File: src/rtl/adpll_step_stimulus.sv
`default_nettype none
// ============================================================================
// Module   : adpll_step_stimulus
// Purpose  : Frequency-step reference generator with settling/lock measurement
//            for ADPLL loop-gain characterisation. Optional macro:
//            ADPLL_STEP_PEAK_EN enables peak |error| tracking.
// Revision : 1.0 - initial release
// ============================================================================
module adpll_step_stimulus #(
  parameter int unsigned      WIDTH      = 12,
  parameter logic [WIDTH-1:0] K_LOW      = 12'd36,
  parameter logic [WIDTH-1:0] K_HIGH     = 12'd40,
  parameter int unsigned      DWELL      = 2**20,
  parameter int unsigned      ERR_WIDTH  = 8,
  parameter int unsigned      LOCK_TOL   = 2,
  parameter int unsigned      LOCK_COUNT = 16
) (
  input  logic                        fpga_clk_i,
  input  logic                        reset_i,
  input  logic                        enable_i,
  input  logic signed [ERR_WIDTH-1:0] error_i,
  output logic                        ref_clk_o,
  output logic                        step_o,
  output logic                        lock_o,
  output logic                        meas_valid_o,
  output logic [23:0]                 settle_cycles_o,
  output logic [ERR_WIDTH-1:0]        peak_err_o
);

  localparam int unsigned C_DWELL_W  = (DWELL > 1) ? $clog2(DWELL) : 1;
  localparam int unsigned C_CONSEC_W = $clog2(LOCK_COUNT + 1);

  localparam logic [C_DWELL_W-1:0]  C_DWELL_LAST = C_DWELL_W'(DWELL - 1);
  localparam logic [C_CONSEC_W-1:0] C_CONSEC_MAX = C_CONSEC_W'(LOCK_COUNT - 1);
  localparam logic [23:0]           C_SETTLE_MAX = 24'hFFFFFE;
  localparam logic [23:0]           C_TIMEOUT    = 24'hFFFFFF;
  localparam logic [ERR_WIDTH-1:0]  C_ERR_MIN    = {1'b1, {(ERR_WIDTH-1){1'b0}}};
  localparam logic [ERR_WIDTH-1:0]  C_ERR_MAX    = {1'b0, {(ERR_WIDTH-1){1'b1}}};
  localparam logic [ERR_WIDTH-1:0]  C_LOCK_TOL   = ERR_WIDTH'(LOCK_TOL);

  typedef enum logic [1:0] {
    S_IDLE   = 2'd0,
    S_SETTLE = 2'd1,
    S_LOCKED = 2'd2
  } state_t;

  state_t                r_state;
  logic [WIDTH-1:0]      r_acc;
  logic                  r_msb_d;
  logic [C_DWELL_W-1:0]  r_dwell;
  logic [23:0]           r_settle;
  logic [C_CONSEC_W-1:0] r_consec;

  logic                  w_rise;
  logic                  w_dwell_wrap;
  logic                  w_step_evt;
  logic [ERR_WIDTH-1:0]  w_abs;
  logic                  w_in_tol;
  logic                  w_lock_hit;

  assign ref_clk_o    = r_acc[WIDTH-1];
  assign w_rise       = ref_clk_o & ~r_msb_d;
  assign w_dwell_wrap = (r_dwell == C_DWELL_LAST);
  // Leaving IDLE counts as a step event so every run starts a fresh window.
  assign w_step_evt   = enable_i & ((r_state == S_IDLE) | w_dwell_wrap);

  always_comb begin
    w_abs = $unsigned(error_i);
    if (error_i[ERR_WIDTH-1]) begin
      if ($unsigned(error_i) == C_ERR_MIN) w_abs = C_ERR_MAX;
      else                                 w_abs = $unsigned(-error_i);
    end
  end

  assign w_in_tol   = (w_abs <= C_LOCK_TOL);
  assign w_lock_hit = w_rise & w_in_tol & (r_consec == C_CONSEC_MAX);

  always_ff @(posedge fpga_clk_i or posedge reset_i) begin
    if (reset_i) begin
      r_state         <= S_IDLE;
      r_acc           <= '0;
      r_msb_d         <= 1'b0;
      r_dwell         <= '0;
      r_settle        <= '0;
      r_consec        <= '0;
      step_o          <= 1'b0;
      lock_o          <= 1'b0;
      meas_valid_o    <= 1'b0;
      settle_cycles_o <= '0;
    end else begin
      meas_valid_o <= 1'b0;
      r_msb_d      <= ref_clk_o;
      if (!enable_i) begin
        r_dwell <= '0;
        step_o  <= 1'b0;
        r_state <= S_IDLE;
      end else begin
        r_acc <= r_acc + (step_o ? K_HIGH : K_LOW);
        if (w_dwell_wrap) begin
          r_dwell <= '0;
          step_o  <= ~step_o;
        end else begin
          r_dwell <= r_dwell + 1'b1;
        end

        if (w_step_evt) begin
          if (r_state == S_SETTLE) begin
            meas_valid_o    <= 1'b1;
            settle_cycles_o <= C_TIMEOUT;
          end
          r_state  <= S_SETTLE;
          r_settle <= '0;
          r_consec <= '0;
          lock_o   <= 1'b0;
        end else if (r_state == S_SETTLE) begin
          if (r_settle != C_SETTLE_MAX) r_settle <= r_settle + 24'd1;
          if (w_rise) r_consec <= w_in_tol ? r_consec + 1'b1 : '0;
          if (w_lock_hit) begin
            r_state         <= S_LOCKED;
            settle_cycles_o <= r_settle;
            lock_o          <= 1'b1;
            meas_valid_o    <= 1'b1;
          end
        end
      end
    end
  end

`ifdef ADPLL_STEP_PEAK_EN
  logic [ERR_WIDTH-1:0] r_peak;
  logic [ERR_WIDTH-1:0] w_peak_next;

  assign w_peak_next = (w_rise && (w_abs > r_peak)) ? w_abs : r_peak;

  // A timeout reports the peak accumulated before this cycle's sample.
  always_ff @(posedge fpga_clk_i or posedge reset_i) begin
    if (reset_i) begin
      r_peak     <= '0;
      peak_err_o <= '0;
    end else if (w_step_evt) begin
      if (r_state == S_SETTLE) peak_err_o <= r_peak;
      r_peak <= '0;
    end else if (enable_i && (r_state == S_SETTLE)) begin
      r_peak <= w_peak_next;
      if (w_lock_hit) peak_err_o <= w_peak_next;
    end
  end
`else
  assign peak_err_o = '0;
`endif

endmodule
`default_nettype wire

File: config.mk
export PLATFORM = asap7
export DESIGN_NAME = adpll_step_stimulus
export DESIGN_NICKNAME = d
export VERILOG_FILES = /design/src/rtl/adpll_step_stimulus.sv
export SDC_FILE = /design/constraint.sdc
export NUM_CORES = 1
export LEC_CHECK = 0
export ABC_CLOCK_PERIOD_IN_PS = 345
export BUFFER_PORTS_ARGS = -buffer_cell BUFx2_ASAP7_75t_R
export CAP_MARGIN = 15
export CORE_AREA = 1 1 12.8 13
export CORNER = TC
export DETAILED_ROUTE_END_ITERATION = 7
export DIE_AREA = 0 0 13.8 14
export PLACE_DENSITY = 0.72
export SYNTH_ARGS = -nofsm -noshare
export SYNTH_HDL_FRONTEND = slang
export SYNTH_SLANG_ARGS = --single-unit
File: constraint.sdc
# times in ps, capacitances in fF
create_clock -name fpga_clk_i -period 345 [get_ports fpga_clk_i]
set_clock_uncertainty 20 [all_clocks]
set_input_delay 103.5 -clock fpga_clk_i [delete_from_list [all_inputs] [get_ports fpga_clk_i]]
set_output_delay 103.5 -clock fpga_clk_i [all_outputs]
set_load 0.5 [all_outputs]
==> impl_results.md, run 1 <==
- Status: finished with violations
- Failing checks: setup timing
- Final setup vio count: 12
- Hold Crit Class: input port to async pin
- DP HPWL: 865 µm
- Crit path kind: flop to flop
- Final setup margin: -3.50 ps
- Routed M4 length: 88 µm
- RR Endpoint: lock_o
- Maximum Capacitance Violations: 0
- Seq/Total Area, Yosys: 49.8%
- Mapped Area: 67.8 µm²
- M2 Wirelength: 469 µm
- Chip height: 14 µm
- VDD IR max: 2.55 mV
- CTS Buf Count: 9
- Maximum clock path buffer count: 2
- Hold Worst Slack: 39.1 ps
- GR Overflow Total: 0
- Yosys reg bits: 89
- Largest net degree at the start of global routing: 40
- Peak Freq: 2.87 GHz
- Top layer in use: M5
- Unrepaired setup endpoints after global routing: yes
- WP data required: 374 ps
- Gate Count Post-Synth: 440
- Initial Util: 48.4%
- Global-route usage over all layers: 7.86%
- Share of cells above drive strength 1: 40.3%
- Startpoint class of the critical path: flop
- Post-CTS Hold Buffers: 0
- Leak: 69.5 nW
- Least-Margin Pin Slew: 132 ps
- Async S/R FF share, synth: 100%
- Area growth from synthesis to layout: 22.1%
- Worst path arrival time: 378 ps
- Post-route ant nets: 0
- Synthesized area per cell: 0.154 µm²
- Hold Fails Final Rpt: 0
- Routed WL per cell: 1.76 µm
- Die Area: 193 µm²
- Antenna cells: 0
- Internal reg-to-reg setup slack: -4 ps
- R2r worst-path depth: 7
- Synth Flop Type: DFFASRHQNx1
- Drt drc: 0
- Later-pin clock latency in the skew report: 65 ps
- Fin. max-slew vios: 0
- # rows: 44
- Post-synthesis cell type count: 28
- M3 Wirelength: 653 µm
- Global-route wire length before repair: 2010 µm
- Cell Pwr Density: 6830 mW/mm²
- Worst flop-to-flop path startpoint: r_dwell[4]
- Clock transition at path regs: 26 ps
- Drt first pass iters: 4
- Core Box Area: 140 µm²
- Fin crit period: 349 ps
- CTS sink cnt: 89
- Die X: 13.8 µm
- Routed wire length: 1250 µm
- Vias in the first global route: 4417
- Vias per std cell: 6.61
- Critical Path Sink Type: flop
- FILL cells: 736
- Most frequent cells in the layout: DFFASRHQNx1, TIEHIx1, AND2x2, BUFx3
- Nets: 628
- Root Driver: BUFx4
- H-tree levels: 3
- Vias: 4678
- Starting DRC count in detailed routing: 123
- Final period utilization: 101%
- Port-buffer cells: 38
- CTS tree: built
- Crit. Startpoint: r_dwell[4]
- Worst Path Max Fanout: 5
- GPL Wtd Cong: 0.548
- I/O pin count: 47
- Ys Warns: 1
- Max_slew headroom: 58.8%
- Pre-CTS WS: -17.6 ps
-- worst max-delay path by stage --
stage	endpoint	slack [ps]	cells after the start
floorplan	settle_cycles_o[0]	-22	8
global placement	settle_cycles_o[7]	-14	7
detailed placement	settle_cycles_o[1]	-18	7
CTS	settle_cycles_o[19]	-1	5
global route	settle_cycles_o[22]	-10	7
finish	lock_o	-4	7
-- cell type report --
class                      instances  area [µm²]  share of cell area, %
multi-input combinational        278        29.8                   36.0
sequential                        89        33.7                   40.8
inverter                          40        1.76                   2.13
tap                               88        2.57                   3.10
clock inverter                     2       0.160                  0.194
tie                               97        4.24                   5.13
clock buffer                      12        1.37                   1.66
timing repair buffer             102        9.10                   11.0
-- sequential cells by signal, indices dropped and copies added (netlist names) --
register	count
r_dwell	20
r_msb_d	1
r_acc	10
meas_valid_o	1
settle_cycles_o	24
r_state	2
r_settle	24
lock_o	1
step_o	1
r_consec	5
-- where the power goes --
group          switching, mW  internal, mW
Combinational         0.0562        0.0650
Sequential            0.0224         0.246
Clock                  0.100        0.0743
Total                  0.179         0.385
-- critical path: stages (launching register included) --
cell and delay (ps):
DFFASRHQNx1 65, OR5x1 58, OR3x1 44, BUFx6f 25, OR3x1 38, AOI21x1 30, BUFx6f 28, OA21x2 21
-- cell usage after synthesis, types with 7 or more instances --
cell / count / area [µm²]
NAND2x1: 15 / 1.31
XOR2x2: 25 / 4.01
DFFASRHQNx1: 89 / 33.7
OR2x2: 10 / 0.875
OAI21x1: 11 / 1.28
AOI21x1: 29 / 3.38
OR3x1: 20 / 1.75
OA211x2: 26 / 3.03
INVx1: 40 / 1.75
AO21x1: 7 / 0.612
OR4x1: 15 / 1.53
AND2x2: 57 / 4.99
BUFx2: 25 / 1.82
OR5x1: 13 / 1.52
AND3x1: 27 / 2.36
-- layer usage --
metal | vias up | GRT usage (%)
M1 | 1748 | -
M2 | 2665 | 17.1
M3 | 228 | 16.6
M4 | 37 | 1.97
M5 | 0 | 2.74
M6 | 0 | 0
M7 | - | 0
-- stage by stage --
| stage | setup TNS, ps | power (mW) | cells | area, µm² | util, % |
|---|---|---|---|---|---|
| 6_report | -14.6 | 0.565 | 708 | 82.7 | 59.1 |
| 5_1_grt | -141 | 0.584 | 708 | 82.7 | 59.1 |
| 4_1_cts | -12.9 | 0.566 | 695 | 81.4 | 58.2 |
| 3_5_place_dp | -375 | 0.396 | 680 | 79.8 | 57.0 |
| 3_3_place_gp | -312 | 0.393 | 680 | 79.8 | 57.0 |
| 2_1_floorplan | -464 | 0.375 | 535 | 72.1 | - |
-- kinds of logic (layout without fill, tap and decap cells) --
family                    Yosys count  count (layout)  synth area share [%]
DFF                                89              89                  49.8
other                               2              97                 0.129
and+or+nand+nor                   165             167                  22.4
AOI/OAI and AO/OA                  81              81                  14.0
buffers and inverters              73             156                  6.56
xor gates and xnor gates           30              30                  7.10
-- repair_timing --
item,CTS,global route
setup buffers,1,10
endpoints found under the setup margin,23,33
gates resized for setup,0,5
pin swaps,2,18
cloned,0,3
No activity file was read; power rests on OpenSTA's default activity.
==> run 2: changes to the inputs <==
- RECOVER_POWER: not set -> 50
==> run 2 against run 1 <==
Compared with the run above:
- the flow still finishes with violations (setup timing)
- clock power barely moved
- worst hold slack improved by 5.5 ps
- design area fell by 0.28%
- largest power group unchanged
- highest routed layer unchanged
==> impl_results.md, run 2 (same netlist as run 1, synthesis figures left out) <==
- Status: finished with violations
- Failing checks: setup timing
- Regs by FF count: r_settle: 24 flops, settle_cycles_o: 24 flops, r_dwell: 20 flops
- Worst flop-to-flop path startpoint: r_dwell[4]
- Nets: 628
- Drt drc: 0
- Vias: 4683
- Maximum Capacitance Violations: 0
- R2r worst-path depth: 7
- Peak Freq: 2.87 GHz
- Antenna cells: 0
- Most frequent cells in the layout: DFFASRHQNx1, TIEHIx1, AND2x2, BUFx3, BUFx2
- Fin crit period: 348 ps
- GR Overflow Total: 0
- Vias per std cell: 6.61
- I/O pin count: 47
- Maximum clock path buffer count: 2
- Crit path kind: flop to flop
- Clk pwr share: 31.0%
- Internal power: 0.385 mW
- Core Box Area: 140 µm²
- Hold Crit Class: flop to flop
- Hold Startpoint: r_acc[11]
- Vias in the first global route: 4417
- Clock transition at path regs: 25 ps
- Design Power: 0.564 mW
- Die Area: 193 µm²
- Share of cells above drive strength 1: 40.2%
- Internal reg-to-reg setup slack: -3 ps
- Leak: 69.0 nW
- M3 Wirelength: 653 µm
- Root Driver: BUFx4
- M2 Wirelength: 468 µm
- Post-route ant nets: 0
- WP data required: 374 ps
- CTS Buf Count: 9
- NetSw: 0.179 mW
- CTS sink cnt: 89
- Global-route usage over all layers: 7.86%
- Final setup margin: -3.30 ps
- Largest net degree at the start of global routing: 40
- H-tree levels: 3
- Fin. max-slew vios: 0
- Max_slew headroom: 26.1%
- Worst path arrival time: 377 ps
- Min-Delay Endpoint: r_msb_d
- Critical Path Sink Type: flop
- Final setup vio count: 12
- Power share of the combinational group: 21.3%
- Startpoint class of the critical path: flop
- CP peak stage delay: 65 ps
- Port-buffer cells: 38
- Starting DRC count in detailed routing: 123
- Unrepaired setup endpoints after global routing: yes
- Routed wire length: 1250 µm
- Routed M4 length: 89 µm
- CTS tree: built
- Area taken by multi-input logic gates: 29.8 µm²
- Hold Worst Slack: 44.6 ps
- RR Endpoint: lock_o
- VDD IR max: 2.55 mV
- Final period utilization: 101%
- Area growth from synthesis to layout: 21.7%
- Hold Fails Final Rpt: 0
- CP cell instances: OR5x1 -> OR3x1 -> BUFx6f -> OR3x1 -> AOI21x1 -> BUFx6f -> OA21x2
- Later-pin clock latency in the skew report: 65 ps
- Least-Margin Pin Slew: 236 ps
- FF+latch area: 33.7 µm²
- # rows: 44
- Hold depth: 1
- DP HPWL: 865 µm
- Chip height: 14 µm
- Non-filler instance count after layout: 708
- Pre-CTS WS: -17.6 ps
- GPL Wtd Cong: 0.548
- Area after DPL: 79.8 µm²
- Sw Ratio: 31.7%
- Die X: 13.8 µm
- Seq pwr share: 47.7%
- DP Cell Count: 680
- Routed WL per cell: 1.76 µm
- Worst Path Max Fanout: 5
- FILL cells: 740
- Finished Cell Area: 82.5 µm²
- Cell Pwr Density: 6840 mW/mm²
- Worst path slowest cell: DFFASRHQNx1
- Global-route wire length before repair: 2010 µm
- Initial Util: 48.4%
- Drt first pass iters: 4
## run 2: cell types whose count changed in the layout (fill, tap and decap cells not counted)
cell	change
BUFx10	-1
BUFx2	+3
BUFx3	-1
BUFx6f	-1
INVx1	+1
INVx2	-1
## run 2: layer usage
layer | share of wire [%] | vias to the layer above | GRT usage [%]
M1 | - | 1748 | -
M2 | 38 | 2672 | 17.1
M3 | 52 | 226 | 16.6
M4 | 7.1 | 37 | 1.97
M5 | 2.8 | 0 | 2.74
M6 | 0 | 0 | 0
M7 | 0 | - | 0
## run 2: how the worst max path moves through the flow
stage               slack (ps)        from             endpoint
finish                      -3  r_dwell[4]               lock_o
global route               -10  r_dwell[4]  settle_cycles_o[22]
CTS                         -1  r_dwell[3]  settle_cycles_o[19]
detailed placement         -18  error_i[7]   settle_cycles_o[1]
global placement           -14  error_i[7]   settle_cycles_o[7]
floorplan                  -22  r_dwell[0]   settle_cycles_o[0]
## run 2: through the flow
step / TNS [ps] / utilization (%)
after global routing: -141 / 59.0
final: -12.6 / 59.0
after CTS: -12.9 / 58.2
after floorplan: -464 / -
after global placement: -312 / 57.0
after detailed placement: -375 / 57.0
## run 2: repair_timing
| action | 4_1_cts | 5_1_grt |
|---|---|---|
| setup buffers | 1 | 10 |
| cloned | 0 | 3 |
| setup endpoints to repair | 23 | 33 |
| hold buffers | 0 | 0 |
| resized for setup | 0 | 5 |
| pin swaps | 2 | 18 |
## run 2: layout make-up
cell class / count / area share [%]
well taps: 88 / 3.11
multi-input cells: 278 / 36.1
clock buffers: 12 / 1.66
tie cells: 97 / 5.14
flip-flops and latches: 89 / 40.9
inverters: 40 / 2.12
repair buffers: 102 / 10.8
clock inverters: 2 / 0.194
## run 2: power groups by stage
stage / clock network [mW] / registers [mW] / logic [mW]
after detailed placement: 0 / 0.276 / 0.119
after floorplan: 0 / 0.274 / 0.101
after global routing: 0.186 / 0.270 / 0.126
final: 0.175 / 0.269 / 0.120
after global placement: 0 / 0.275 / 0.118
after CTS: 0.176 / 0.269 / 0.121
## run 2: worst max-delay path, delay by kind of cell (launching register included)
kind	cells	cell delay, ps
simple gates	3	140
buf+inv	2	53
compound gates	2	51
flops	1	65
==> run 3: changes to the inputs <==
- BUFFER_PORTS_ARGS: -buffer_cell BUFx2_ASAP7_75t_R -> -buffer_cell BUFx4_ASAP7_75t_R
==> run 3 against run 2 <==
Compared with the run above:
- critical endpoint unchanged
- sequential share of layout area is 0.39 points lower
- first-iteration DRC count shrank 18%
- register-to-register slack improved by 3 ps
- worst hold slack better by 2.0 ps
- largest power group unchanged
- the flow finishes with violations (slew limit, setup timing)
==> impl_results.md, run 3 (same netlist as run 1, synthesis figures left out) <==
- M2 Wirelength: 445 µm
- Critical Path Sink Type: flop
- Crit path kind: flop to flop
- Unrepaired setup endpoints after global routing: yes
- Regs by FF count: r_settle: 24 flops, settle_cycles_o: 24 flops, r_dwell: 20 flops
- Root Driver: BUFx4
- Vias per std cell: 6.50
- Vias in the first global route: 4416
- Hold depth: 2
- Hold Fails Final Rpt: 0
- Area growth from synthesis to layout: 22.9%
- VDD IR max: 2.33 mV
- Worst Path Max Fanout: 7
- I/O pin count: 47
- Hold Worst Slack: 46.6 ps
- Worst flop-to-flop path startpoint: r_dwell[4]
- Leak: 72.2 nW
- Later-pin clock latency in the skew report: 65 ps
- Drt drc: 0
- Least-Margin Pin Slew: 399 ps
- Peak Freq: 2.89 GHz
- H-tree levels: 3
- Cell Pwr Density: 6710 mW/mm²
- Clock transition at path regs: 25 ps
- Maximum Capacitance Violations: 0
- Crit. Startpoint: r_dwell[4]
- Maximum clock path buffer count: 2
- FILL cells: 765
- Hold Crit Class: input port to flop
- Die X: 13.8 µm
- GPL Wtd Cong: 0.532
- Fin. max-slew vios: 90
- Failing checks: slew limit, setup timing
- CTS sink cnt: 89
- Port-buffer cells: 38
- DP HPWL: 852 µm
- Vias: 4575
- Final setup vio count: 1
- Routed WL per cell: 1.77 µm
- Chip height: 14 µm
- CTS Buf Count: 9
- WP data required: 373 ps
- Hold Startpoint: enable_i
- Drt first pass iters: 4
- Initial Util: 48.4%
- M3 Wirelength: 664 µm
- Global-route usage over all layers: 7.82%
- R2r worst-path depth: 7
- Design Power: 0.559 mW
- Worst path arrival time: 374 ps
- Fin crit period: 346 ps
- Final setup margin: -0.734 ps
- Largest net degree at the start of global routing: 90
- Global-route wire length before repair: 2010 µm
- Die Area: 193 µm²
- FF+latch area: 33.7 µm²
- Startpoint class of the critical path: flop
- Area taken by multi-input logic gates: 29.8 µm²
- Most frequent cells in the layout: DFFASRHQNx1, TIEHIx1, AND2x2, BUFx4, BUFx3
- # rows: 44
- Post-CTS Hold Buffers: 0
- Nets: 623
- GR Overflow Total: 0
- Max_slew headroom: -24.6%
- Share of cells above drive strength 1: 39.8%
- Status: finished with violations
- Routed wire length: 1250 µm
- Routed M4 length: 102 µm
- Antenna cells: 0
- Core Box Area: 140 µm²
- CTS tree: built
- Final period utilization: 100%
- Post-route ant nets: 0
- Starting DRC count in detailed routing: 101
-- run 3: cell count changes in the layout (fill, tap and decap cells not counted), sizes merged --
cell,change
INV,+2
BUF,-6
-- run 3: what timing repair did --
action                                  CTS  global route
cloned                                    0             4
resized for setup                         0             8
endpoints found under the setup margin    5            31
setup buffers                             1             6
pin swaps                                 1            25
-- run 3: metal layers --
layer  GRT usage (%)  part of all wire [%]
M2              16.6                    36
M3              17.3                    53
M4              1.81                   8.2
M5              2.35                   2.6
M6                 0                     0
M7                 0                     0
-- run 3: cell type report --
class / count / area share [%]
clock buffers: 11 / 1.40
flip-flops and latches: 89 / 40.5
tie cells: 97 / 5.09
repair buffers: 97 / 11.6
multi-input cells: 278 / 35.7
inverters: 40 / 2.10
clock inverters: 4 / 0.420
well taps: 88 / 3.08
-- run 3: path summary, 6_finish.rpt --
path | end | slack, ps
min reg2reg | r_msb_d | 48
min | r_state[1] | 47
max in group asynchronous | r_dwell[9] | 90
max reg2reg | lock_o | -0.7
max | lock_o | -0.7
min in group asynchronous | settle_cycles_o[6] | 131
-- run 3: power breakdown --
group / total, mW / internal [mW] / switching [mW]
Combinational: 0.120 / 0.0649 / 0.0551
Clock: 0.169 / 0.0654 / 0.104
Sequential: 0.270 / 0.247 / 0.0231
Total: 0.559 / 0.377 / 0.182
-- run 3: worst max-delay path, stage by stage (launching register included) --
cell and delay, ps:
DFFASRHQNx1 64, OR5x1 55, OR3x1 44, BUFx6f 26, OR3x1 39, AOI21x1 31, BUFx6f 27, OA21x2 20
-- run 3: per-stage QoR --
step	instances	instance area (µm²)	TNS, ps	setup WS, ps	util [%]
after floorplan	535	72.1	-464	-22.1	-
after global placement	678	80.6	-470	-19.5	57.6
after detailed placement	678	80.6	-593	-24.3	57.6
after CTS	694	82.2	0	0.847	58.8
after global routing	704	83.3	-131	-8.71	59.5
final	704	83.3	-0.734	-0.734	59.5
